[config.mk]
export PLATFORM = asap7
export DESIGN_NAME = demux_frame_ctrl
export DESIGN_NICKNAME = d
export VERILOG_FILES = /design/src/rtl/demux_frame_ctrl.sv
export SDC_FILE = /design/constraint.sdc
export NUM_CORES = 1
export LEC_CHECK = 0
export BUFFER_PORTS_ARGS = -buffer_cell BUFx2_ASAP7_75t_R
export CAP_MARGIN = 5
export CELL_PAD_IN_SITES_DETAIL_PLACEMENT = 1
export CELL_PAD_IN_SITES_GLOBAL_PLACEMENT = 2
export CORE_UTILIZATION = 44
export CORNER = TC
export CTS_BUF_LIST = BUFx16f_ASAP7_75t_R
export DETAILED_ROUTE_END_ITERATION = 10
export PLACE_DENSITY = 0.9
export SLEW_MARGIN = 30
export SYNTH_ARGS = -nofsm -noshare
export SYNTH_HDL_FRONTEND = slang
export SYNTH_SLANG_ARGS = --single-unit
[constraint.sdc]
# times in ps, capacitances in fF
create_clock -name clk -period 380 [get_ports clk]
set_input_delay 38 -clock clk [delete_from_list [all_inputs] [get_ports clk]]
set_output_delay 38 -clock clk [all_outputs]
set_load 1 [all_outputs]
[src/rtl/demux_frame_ctrl.sv]
`default_nettype none
// ============================================================================
// Module  : demux_frame_ctrl
// Brief   : Serial command-frame decoder driving the sel/a/en inputs of the
//           1-to-8 demultiplexer, with framing-error flag and good-frame count.
// Revision: 1.0 - initial release
// ============================================================================
module demux_frame_ctrl #(
    parameter int HOLD_CYCLES = 4,
    parameter int CNT_W       = 8
) (
    input  logic             clk,
    input  logic             rst_n,
    input  logic             ser_in,
    input  logic             bit_tick,
    output logic [2:0]       sel,
    output logic             a,
    output logic             en,
    output logic             busy,
    output logic             frame_err,
    output logic [CNT_W-1:0] frame_cnt
);

    localparam logic [2:0] c_IDLE  = 3'd0;
    localparam logic [2:0] c_ADDR  = 3'd1;
    localparam logic [2:0] c_DATA  = 3'd2;
    localparam logic [2:0] c_STOP  = 3'd3;
    localparam logic [2:0] c_DRIVE = 3'd4;

    // Hold counter preloads with HOLD_CYCLES-1 so en spans exactly HOLD_CYCLES clocks
    localparam logic [7:0] c_HOLD_INIT = 8'(HOLD_CYCLES - 1);

    logic [2:0] r_state;
    logic [2:0] w_next_state;
    logic [1:0] r_bitcnt;
    logic [2:0] r_addr;
    logic       r_data;
    logic [7:0] r_hold;

    logic       w_start;
    logic       w_shift;
    logic       w_latch;
    logic       w_load;
    logic       w_bad;
    logic       w_drive;

    always_ff @(posedge clk or negedge rst_n) begin
        if (!rst_n) begin
            r_state <= c_IDLE;
        end else begin
            r_state <= w_next_state;
        end
    end

    always_comb begin
        w_next_state = r_state;
        case (r_state)
            c_IDLE:  if (bit_tick && !ser_in)              w_next_state = c_ADDR;
            c_ADDR:  if (bit_tick && (r_bitcnt == 2'd2))   w_next_state = c_DATA;
            c_DATA:  if (bit_tick)                         w_next_state = c_STOP;
            c_STOP:  if (bit_tick)                         w_next_state = ser_in ? c_DRIVE : c_IDLE;
            c_DRIVE: if (r_hold == 8'd0)                   w_next_state = c_IDLE;
            default:                                       w_next_state = c_IDLE;
        endcase
    end

    always_comb begin
        busy    = (r_state != c_IDLE);
        w_start = (r_state == c_IDLE) && bit_tick && !ser_in;
        w_shift = (r_state == c_ADDR) && bit_tick;
        w_latch = (r_state == c_DATA) && bit_tick;
        w_load  = (r_state == c_STOP) && bit_tick && ser_in;
        w_bad   = (r_state == c_STOP) && bit_tick && !ser_in;
        w_drive = (r_state == c_DRIVE);
    end

    always_ff @(posedge clk or negedge rst_n) begin
        if (!rst_n) begin
            r_bitcnt  <= 2'd0;
            r_addr    <= 3'd0;
            r_data    <= 1'b0;
            r_hold    <= 8'd0;
            sel       <= 3'd0;
            a         <= 1'b0;
            en        <= 1'b0;
            frame_err <= 1'b0;
            frame_cnt <= '0;
        end else begin
            frame_err <= w_bad;
            if (w_start) begin
                r_bitcnt <= 2'd0;
            end else if (w_shift) begin
                r_bitcnt <= r_bitcnt + 2'd1;
            end
            if (w_shift) begin
                r_addr <= {r_addr[1:0], ser_in};
            end
            if (w_latch) begin
                r_data <= ser_in;
            end
            if (w_load) begin
                sel       <= r_addr;
                a         <= r_data;
                en        <= 1'b1;
                frame_cnt <= frame_cnt + CNT_W'(1);
                r_hold    <= c_HOLD_INIT;
            end else if (w_drive) begin
                // sel/a deliberately keep their values after en drops
                if (r_hold == 8'd0) begin
                    en <= 1'b0;
                end else begin
                    r_hold <= r_hold - 8'd1;
                end
            end
        end
    end

endmodule
`default_nettype wire

* Word level (Yosys, flattened, before mapping)
Index checks and enable logic that the tools add are counted.
** Word-level totals
- Word-level logic and storage cells :: 58
- Output and inout bits :: 15
- Bits of input ports :: 4
- Bits in registers :: 31
** Cells by class
- Multiplexer cells :: 15
- Equal/unequal tests :: 11
- $add $sub $neg :: 3
- Reduce and logical (&&, ||, !) cells :: 19
** Operators by type and width (count)
- $mux W8 :: 3
- $mux W3 :: 6
- $pmux W3 S5 :: 1
- $ne A2 B2 Y1 const B :: 5
- $logic_and A1 B1 Y1 :: 9
- $add A8 B1 Y8 const B :: 1
- $logic_not A8 Y1 :: 1
- $sub A8 B1 Y8 const B :: 1
- $eq A3 B2 Y1 const B :: 2
- $reduce_bool A2 Y1 :: 3
- $reduce_and A5 Y1 :: 1
- $mux W2 :: 2
- $reduce_and A2 Y1 :: 2
- $eq A3 B1 Y1 const B :: 1
- $eq A3 B3 Y1 const B :: 1
- $logic_not A3 Y1 :: 1
- $mux W1 :: 3
- $reduce_bool A3 Y1 :: 1
- $add A2 B1 Y2 const B :: 1
- $eq A2 B2 Y1 const B :: 1
- $ne A2 B1 Y1 const B :: 1
- $logic_not A1 Y1 :: 1

* Depth between registers and ports, before layout
Gate-level depths: netlist of the first run.
- Depth in word-level cells :: 5
- Depth in mapped cells :: 6
- Mapped depth without buffers :: 4

* Worst setup path after synthesis of the first run
Ideal clock, no wire load.
- Path kind :: reg2reg
- From :: register r_hold[0]
- To :: register r_hold[4]
- Cell stages (with the launch flop) :: 6
- Path buffers :: 1
- Arrival :: 223.5 ps
- Data required time :: 353.4 ps
- Period minus slack after synthesis :: 250.2 ps
- Setup time :: 26.6 ps
- Setup slack :: 129.8 ps
- Cell sequence :: DFFASRHQNx1 AND4x1 AOI211x1 BUFx2 AO21x1 AOI21x1
** Between the ends
- Longest elaborated chain between the ends :: 4
- Elaborated cells between the ends (all ways) :: 7
- Those cells by class :: add/sub (1); eq/ne (1); mux (3); reduce/logical (2)
** Ends and longest elaborated chain
- start, declared :: line 38 : logic [7:0] r_hold;
- start signal, assigned :: line 106 : r_hold <= c_HOLD_INIT;
- start signal, assigned :: line 112 : r_hold <= r_hold - 8'd1;
- $sub A8 B1 Y8 :: line 112
- $mux W8 :: line 109 : if (r_hold == 8'd0) begin
- $mux W8 :: line 107 : end else if (w_drive) begin
- $mux W8 :: line 101 : if (w_load) begin
Parallel ways exist; a longest one is shown, timed or not. The select of a mux whose other input is x is not followed.
A chain may end at the register's enable or synchronous reset.

* Final worst setup path of the first run
- From :: register r_hold[0]
- To :: register r_hold[5]
The elaborated chain is that of the path after synthesis.

==> metrics.yaml, run 1 <==
drt:
  wl_m2_um: 149
  vias: 1467
  wl_m3_um: 208
  drt.antenna.violating_nets: 0
  wl_um: 386
  wl_m4_um: 19
  dr.pass1.iters: 3
  via_per_inst: 5.89
  dr.first_iter.drc_count: 29
  wl_per_cell_um: 1.55
  drcViolationCount: 0
global_routing:
  grt_pass1_wl_um: 647
  grt_max_degree: 32
  grt_pass1_vias: 1403
  grt_usage_pct: 5.84
  grt-ovfl-total: 0
worst_setup_path:
  end_kind: "flip-flop"
  r2r_cells: 4
  timing.rr.start: "r_hold[0]"
  crit_required_ps: 401
  crit_fanout: 11
  cp.arrival_ps: 309
  crit_type: "reg2reg"
  regToRegSetupSlack_ps: 91
  r2r-end: "r_hold[5]"
  start_kind: "flip-flop"
finish:
  mostFrequentLayoutCells: "31 x DFFASRHQNx1, 31 x TIEHIx1, 23 x INVx1, 18 x BUFx2, 13 x NAND2x1"
  insertedDiodeCount: 0
  area_delta_synth_final_pct: 22.5
  nets: 200
  layout-drive-gt1-share_pct: 28.4
  instances_no_fill: 249
power:
  power.density_mw_per_mm2: 16000
  power_mw: 0.454
  p_leak_nw: 18.5
  peakVddDrop_mv: 4.28
place:
  placedCellCount: 241
  gp_congestion: 0.561
  portBuffers: 18
  place_hpwl_um: 279
clock_network:
  holdBufCountCts: 0
  clock_path_buffers: 2
  tritoncts: "done"
  cts_buffers: 5
  htreeDepth: 2
  clk_pin_slew_worst_paths_ps: 10
  cts_resized: 0
  clock_sinks: 31
  cts-root-buf: "BUFx16f"
  clk_latency_ps: 40
  cts_setup_buffers: 0
synth:
  synth-simple-area-share_pct: 19.0
  synth_xor_xnor_area_share_pct: 7.86
  ys_seq_area_share_pct: 50.7
  yosysWarnings: 1
  ys_seq_elements: 31
  synth_cell_types: 31
  syn_avg_cell_area_um2: 0.157
  synthAdderAreaFrac_pct: 0
  ys_async_sr_fraction_pct: 100
  synth-compound-area-share_pct: 14.9
  syn-instance-count: 148
  synth_comb_area_leader: "simple AND/OR/NAND/NOR gates"
  syn-cell-area_um2: 23.2
  ys.flop_type: "DFFASRHQNx1"
timing:
  rsz0062_at_grt: "false"
  setup_violations: 0
  final.setup_skew_ps: 2.71
  fin_tns_setup_ps: 0
  fin_crit_ps: 289
  slew_violations: 0
  finalHoldViolCount: 0
  fmax_mhz: 3470
  worstMarginPinSlew_ps: 135
  post-route-period-util_pct: 75.9
  relSlewSlack_pct: 57.7
  timing.hold.ws_ps: 21.5
floorplan:
  die_w_um: 9.26
  core_area_um2: 50.4
  initial_core_util_pct: 46.0
  die_area_um2: 85.7
  die_y_um: 9.26
  rows: 26
  ios: 19
flow_run:
  drv_cap: 0
outcome:
  status: "finished, final reports clean"
min_path:
  min_path_type: "in2async"
-- per-stage QoR --
| stage | utilization, % | area (um^2) | setup WS (ps) |
|---|---|---|---|
| floorplan | - | 24.5 | 130 |
| global placement | 52.9 | 26.7 | 97.2 |
| detailed placement | 52.9 | 26.7 | 92.6 |
| CTS | 56.4 | 28.4 | 92.5 |
| global route | 56.4 | 28.4 | 75.4 |
| finish | 56.4 | 28.4 | 91.5 |
-- cell usage after synthesis, types with 2 or more instances --
cell          n  share of area (%)
XOR2x2        3                2.1
BUFx2         3               0.94
AOI211x1      4                3.0
AND4x2        2                1.0
OR5x1         3                1.5
DFFASRHQNx1  31                 51
NAND2x1      13                4.9
AOI21x1       4                2.0
AND3x1        6                2.3
AO21x1        7                2.6
OA21x2        9                4.0
XNOR2x1       4                3.0
OAI21x1       3                1.5
BUFx3         2               0.75
AND2x2        5                1.9
XNOR2x2       4                2.8
NOR2x1        4                1.5
INVx1        22                4.1
OR3x1         2               0.75
BUFx6f        2                1.3
AND4x1        3                1.3
OR2x2         3                1.1
-- metal layers --
layer	GRT usage, %	share of wire [%]	up-vias
M4	2.17	4.9	17
M5	1.43	2.1	0
M3	12.2	54	63
M2	12.6	39	842
M7	0	0	-
M6	0	0	0
M1	-	-	545
-- sequential cells by signal, summed over array words and instances (netlist names) --
| name | cells |
|---|---|
| frame_cnt | 8 |
| r_hold | 8 |
| r_addr | 3 |
| r_state | 3 |
| sel | 3 |
| r_bitcnt | 2 |
| a | 1 |
| en | 1 |
| frame_err | 1 |
| r_data | 1 |
-- where the power goes --
group	total, mW	internal (mW)	switching (mW)
Sequential	0.176	0.140	0.0366
Combinational	0.143	0.0775	0.0657
Clock	0.134	0.0923	0.0420
-- kinds of logic (layout without fill, tap and decap cells) --
family / count (synthesis) / in the layout
xor gates and xnor gates: 11 / 11
AOI/OAI and AO/OA: 30 / 30
and+or+nand+nor: 45 / 45
DFF: 31 / 31
other: 1 / 31
buffers and inverters: 30 / 49
-- worst max-delay path, cell delays in order, from the launching register on --
cell,delay (ps)
DFFASRHQNx1,78
AND4x1,54
AOI211x1,72
NAND2x1,41
AO21x1,24
-- worst max-delay path by stage --
stage / to / start / slack (ps) / depth (start not counted)
2_1_floorplan: r_hold[4] / r_hold[0] / 130 / 5
3_3_place_gp: r_hold[0] / r_hold[0] / 97 / 4
3_5_place_dp: r_hold[5] / r_hold[0] / 93 / 4
4_1_cts: r_hold[5] / r_hold[0] / 93 / 4
5_1_grt: r_hold[5] / r_hold[0] / 75 / 4
6_report: r_hold[5] / r_hold[0] / 91 / 4
-- area by class of cell --
cell class,count,area [um^2]
tap,52,1.52
clock buffer,5,1.60
timing repair buffer,18,1.31
tie,31,1.36
multi-input combinational,86,9.68
clock inverter,3,0.160
fill,351,22.0
inverter,23,1.04
sequential,31,11.8
(Power assumes the default switching activity.)
==> run 2: changes to the inputs <==
--- a/config.mk
+++ b/config.mk
@@ -9,11 +9,11 @@
 export CAP_MARGIN = 5
 export CELL_PAD_IN_SITES_DETAIL_PLACEMENT = 1
 export CELL_PAD_IN_SITES_GLOBAL_PLACEMENT = 2
-export CORE_UTILIZATION = 44
+export CORE_UTILIZATION = 36
 export CORNER = TC
 export CTS_BUF_LIST = BUFx16f_ASAP7_75t_R
 export DETAILED_ROUTE_END_ITERATION = 10
-export PLACE_DENSITY = 0.9
+export PLACE_DENSITY = 0.8
 export SLEW_MARGIN = 30
 export SYNTH_ARGS = -nofsm -noshare
 export SYNTH_HDL_FRONTEND = slang
==> constraint.sdc (replaced) <==
# times in ps, capacitances in fF
create_clock -name clk -period 252 [get_ports clk]
set_input_delay 25.2 -clock clk [delete_from_list [all_inputs] [get_ports clk]]
set_output_delay 25.2 -clock clk [all_outputs]
set_load 1 [all_outputs]
==> run 2 against run 1 <==
Effect of this change: register-to-register slack lost 80 ps; maximum frequency grew 20%; core utilization shrank 9.3 points; count of clock-buffer cells in the layout is the same.
==> metrics.yaml, run 2 (same netlist as run 1, synthesis figures left out) <==
finish:
  nets: 210
  mostFrequentLayoutCells: "31 x DFFASRHQNx1, 31 x TIEHIx1, 22 x INVx1, 18 x BUFx2, 13 x NAND2x1"
  insertedDiodeCount: 0
  nFillCells: 408
  reg.largest.list: "frame_cnt: 8 flops, r_hold: 8 flops"
  fin_util_pct: 47.1
  layout-drive-gt1-share_pct: 32.0
  area_delta_synth_final_pct: 27.1
clock_network:
  tritoncts: "done"
  holdBufCountCts: 0
  clock_sinks: 31
  cts_resized: 0
  clk_pin_slew_worst_paths_ps: 9
  htreeDepth: 2
  clock_path_buffers: 2
  cts_buffers: 5
  cts_setup_buffers: 0
  clk_latency_ps: 40
  cts-root-buf: "BUFx16f"
timing:
  relSlewSlack_pct: 56.5
  finalHoldViolCount: 0
  fin_crit_ps: 240
  fin_tns_setup_ps: 0
  worstMarginPinSlew_ps: 139
  layout_setup_ws_ps: 11.6
  setup_violations: 0
  slew_violations: 0
  post-route-period-util_pct: 95.4
  rsz0062_at_grt: "false"
  fmax_mhz: 4160
  final.setup_skew_ps: 2.63
drt:
  vias: 1489
  drcViolationCount: 0
  drt.antenna.violating_nets: 0
  wl_um: 404
  via_per_inst: 5.64
  dr.pass1.iters: 3
  wl_per_cell_um: 1.53
  dr.first_iter.drc_count: 51
floorplan:
  ios: 19
  rows: 29
  core_area_um2: 62.6
  die_y_um: 10.0
  initial_core_util_pct: 37.1
  die_area_um2: 101
  die_w_um: 10.0
power:
  combPwrFrac_pct: 34.6
  power.density_mw_per_mm2: 23600
  p_leak_nw: 20.4
  switchingPower_mw: 0.218
  peakVddDrop_mv: 5.78
  power_mw: 0.697
  p_clk_share_pct: 28.5
  switching_share_pct: 31.3
  p_int_mw: 0.479
  seqPwrFrac_pct: 36.8
min_path:
  min_path_type: "in2async"
place:
  gp_congestion: 0.514
  place_hpwl_um: 314
  portBuffers: 18
  pre_cts_ws_ps: 10.8
worst_setup_path:
  timing.rr.start: "r_state[0]"
  crit_slowest_cell: "DFFASRHQNx1"
  crit_type: "reg2reg"
  crit_fanout: 9
  crit_required_ps: 284
  end_kind: "flip-flop"
  start_kind: "flip-flop"
  cp.arrival_ps: 273
  r2r_cells: 5
  cp_cell_sequence: "INVx1 > AND5x2 > BUFx3 > AOI211x1 > AO21x1"
  critPathMaxStageDelay_ps: 72
  critPathLaunch: "r_state[0]"
global_routing:
  grt_usage_pct: 5.44
  grt_max_degree: 32
  grt-ovfl-total: 0
  grt_pass1_vias: 1505
  grt_pass1_wl_um: 684
outcome:
  status: "finished, final reports clean"
flow_run:
  drv_cap: 0
## run 2: cell count changes in the layout (fill, tap and decap cells not counted), sizes merged
cell	previous run	this run
BUF	23	33
INV	26	25
## run 2: per-stage QoR
stage,area (um^2),hold WS (ps),cells
floorplan,24.5,4.04,178
global placement,27.8,53.9,257
detailed placement,27.8,53.3,257
CTS,29.5,10.7,264
global route,29.5,12.8,264
finish,29.5,8.45,264
## run 2: power groups by stage
| stage | clock [mW] | combinational (mW) | sequential, mW |
|---|---|---|---|
| final | 0.199 | 0.241 | 0.257 |
| after detailed placement | 0 | 0.242 | 0.259 |
| after global routing | 0.206 | 0.255 | 0.261 |
| after CTS | 0.202 | 0.244 | 0.257 |
| after global placement | 0 | 0.237 | 0.257 |
| after floorplan | 0 | 0.187 | 0.253 |
## run 2: path summary, 6_finish.rpt
check | slack, ps | end
min | 8 | frame_cnt[3]
max in group asynchronous | 214 | frame_err
min reg2reg | 58 | en
max reg2reg | 12 | r_hold[2]
max | 12 | r_hold[2]
min in group clk | 13 | r_addr[0]
## run 2: cell type report
type | count | area [um^2] | share of cell area (%)
clock buffers | 5 | 1.60 | 5.44
clock inverters | 2 | 0.117 | 0.396
inverters | 23 | 1.04 | 3.51
multi-input cells | 86 | 9.68 | 32.8
flip-flops and latches | 31 | 11.8 | 39.9
well taps | 58 | 1.69 | 5.74
tie cells | 31 | 1.36 | 4.60
repair buffers | 28 | 2.25 | 7.62
## run 2: per-layer routing
layer | wire [um] | global-route usage [%] | vias up
M1 | - | - | 565
M2 | 155 | 11.4 | 859
M3 | 210 | 11.0 | 46
M4 | 25 | 2.20 | 19
M5 | 12 | 2.04 | 0
M6 | 0 | 0 | 0
M7 | 0 | 0 | -
## run 2: critical path: cells and delay by family (launching register included)
kind,cells,cell delay [ps]
AND/OR/NAND/NOR,1,62
buffers and inverters,2,59
flip-flops,1,72
AO/OA/AOI/OAI,2,38
==> run 3: changes to the inputs <==
--- a/config.mk
+++ b/config.mk
@@ -14,6 +14,7 @@
 export CTS_BUF_LIST = BUFx16f_ASAP7_75t_R
 export DETAILED_ROUTE_END_ITERATION = 10
 export PLACE_DENSITY = 0.8
+export RECOVER_POWER = 100
 export SLEW_MARGIN = 30
 export SYNTH_ARGS = -nofsm -noshare
 export SYNTH_HDL_FRONTEND = slang
==> run 3 against run 2 <==
Effect of this change: die area stayed put; non-clock buffer count stayed put; hold slack worse by 0.077 ps; routed wire length is 0.50% higher; critical path depth stayed put; count of clock-buffer cells in the layout stayed put; clock power hardly changed; clock skew hardly changed; largest cell class unchanged.
==> metrics.yaml, run 3 (same netlist as run 1, synthesis figures left out) <==
drt:
  dr.first_iter.drc_count: 57
  wl_m4_um: 25
  wl_um: 406
  dr.pass1.iters: 3
  wl_per_cell_um: 1.54
  wl_m3_um: 211
  wl_m2_um: 156
  drcViolationCount: 0
  vias: 1489
  drt.antenna.violating_nets: 0
  via_per_inst: 5.64
finish:
  layout-drive-gt1-share_pct: 31.6
  mostFrequentLayoutCells: "31 x DFFASRHQNx1, 31 x TIEHIx1, 22 x INVx1, 20 x BUFx2, 13 x NAND2x1"
  area_delta_synth_final_pct: 26.9
  insertedDiodeCount: 0
  nFillCells: 406
  multiInputGateArea_um2: 9.67
  nets: 210
  ff_latch_area_um2: 11.8
  reg.largest.list: "frame_cnt: 8 flops, r_hold: 8 flops"
clock_network:
  clk_latency_ps: 40
  clock_path_buffers: 2
  clk_pin_slew_worst_paths_ps: 9
  cts_buffers: 5
  cts-root-buf: "BUFx16f"
  holdBufCountCts: 0
  cts_resized: 0
  htreeDepth: 2
  tritoncts: "done"
  cts_setup_buffers: 0
  clock_sinks: 31
timing:
  rsz0062_at_grt: "false"
  final.setup_skew_ps: 2.62
  fin_tns_setup_ps: 0
  layout_setup_ws_ps: 11.4
  worstMarginPinSlew_ps: 139
  fin_crit_ps: 241
  relSlewSlack_pct: 56.6
  setup_violations: 0
  slew_violations: 0
  fmax_mhz: 4160
  finalHoldViolCount: 0
  post-route-period-util_pct: 95.5
place:
  place_hpwl_um: 314
  gp_congestion: 0.514
  portBuffers: 18
  pre_cts_ws_ps: 10.8
worst_setup_path:
  crit_required_ps: 284
  crit_type: "reg2reg"
  start_kind: "flip-flop"
  critPathMaxStageDelay_ps: 72
  critPathLaunch: "r_state[0]"
  cp.arrival_ps: 273
  end_kind: "flip-flop"
  timing.rr.start: "r_state[0]"
  crit_fanout: 9
  cp_cell_sequence: "INVx1 > AND5x2 > BUFx3 > AOI211x1 > AO21x1"
  crit_slowest_cell: "DFFASRHQNx1"
global_routing:
  grt_usage_pct: 5.44
  grt_pass1_wl_um: 684
  grt_max_degree: 32
  grt_pass1_vias: 1505
  grt-ovfl-total: 0
power:
  p_clk_share_pct: 28.6
  p_int_mw: 0.477
  switchingPower_mw: 0.218
  switching_share_pct: 31.4
  seqPwrFrac_pct: 36.9
  combPwrFrac_pct: 34.5
  p_leak_nw: 20.2
  power.density_mw_per_mm2: 23600
  peakVddDrop_mv: 5.78
floorplan:
  die_y_um: 10.0
  ios: 19
  die_w_um: 10.0
  die_area_um2: 101
  initial_core_util_pct: 37.1
  core_area_um2: 62.6
  rows: 29
flow_run:
  drv_cap: 0
min_path:
  min_path_type: "in2async"
outcome:
  status: "finished, final reports clean"
==> run 3: per-layer routing <==
layer  share of wire [%]  vias to the layer above  global-route usage (%)
M3                    52                       46                    11.0
M1                     -                      565                       -
M7                     0                        -                       0
M4                   6.2                       19                    2.20
M2                    38                      859                    11.4
M6                     0                        0                       0
M5                   3.0                        0                    2.04
==> run 3: final cells by class <==
type | instances | share of cell area, %
clock inverters | 2 | 0.396
clock buffers | 5 | 5.45
tie cells | 31 | 4.61
inverters | 23 | 3.52
repair buffers | 28 | 7.53
multi-input cells | 86 | 32.8
flip-flops and latches | 31 | 39.9
well taps | 58 | 5.75
==> run 3: through the flow <==
step	power, mW	cell area, um^2	utilization (%)	cells	hold WS [ps]
after floorplan	0.440	24.5	-	178	4.04
after global placement	0.494	27.8	44.4	257	53.9
after detailed placement	0.502	27.8	44.4	257	53.3
after CTS	0.703	29.5	47.1	264	10.7
after global routing	0.720	29.4	47.0	264	12.8
final	0.695	29.4	47.0	264	8.38
==> run 3: path summary, 6_finish.rpt <==
kind	to	slack, ps	cells after the start
worst min-delay path	frame_cnt[3]	8	1
worst max register to register	r_hold[2]	11	5
worst max-delay path	r_hold[2]	11	5
max in group asynchronous	frame_err	214	1
min in group clk	r_addr[0]	13	2
worst min register to register	en	58	1
==> run 3: power groups by stage <==
stage / Clock, mW / Combinational, mW / Sequential (mW)
floorplan: 0 / 0.187 / 0.253
global placement: 0 / 0.237 / 0.257
detailed placement: 0 / 0.242 / 0.259
CTS: 0.202 / 0.244 / 0.257
global route: 0.206 / 0.253 / 0.261
finish: 0.199 / 0.239 / 0.257
==> run 3: critical path, delay by kind of cell (launching register included) <==
kind	cells	cell delay, ps
AOI/OAI and AO/OA	2	38
and+or+nand+nor	1	62
DFF	1	72
buffers and inverters	2	60
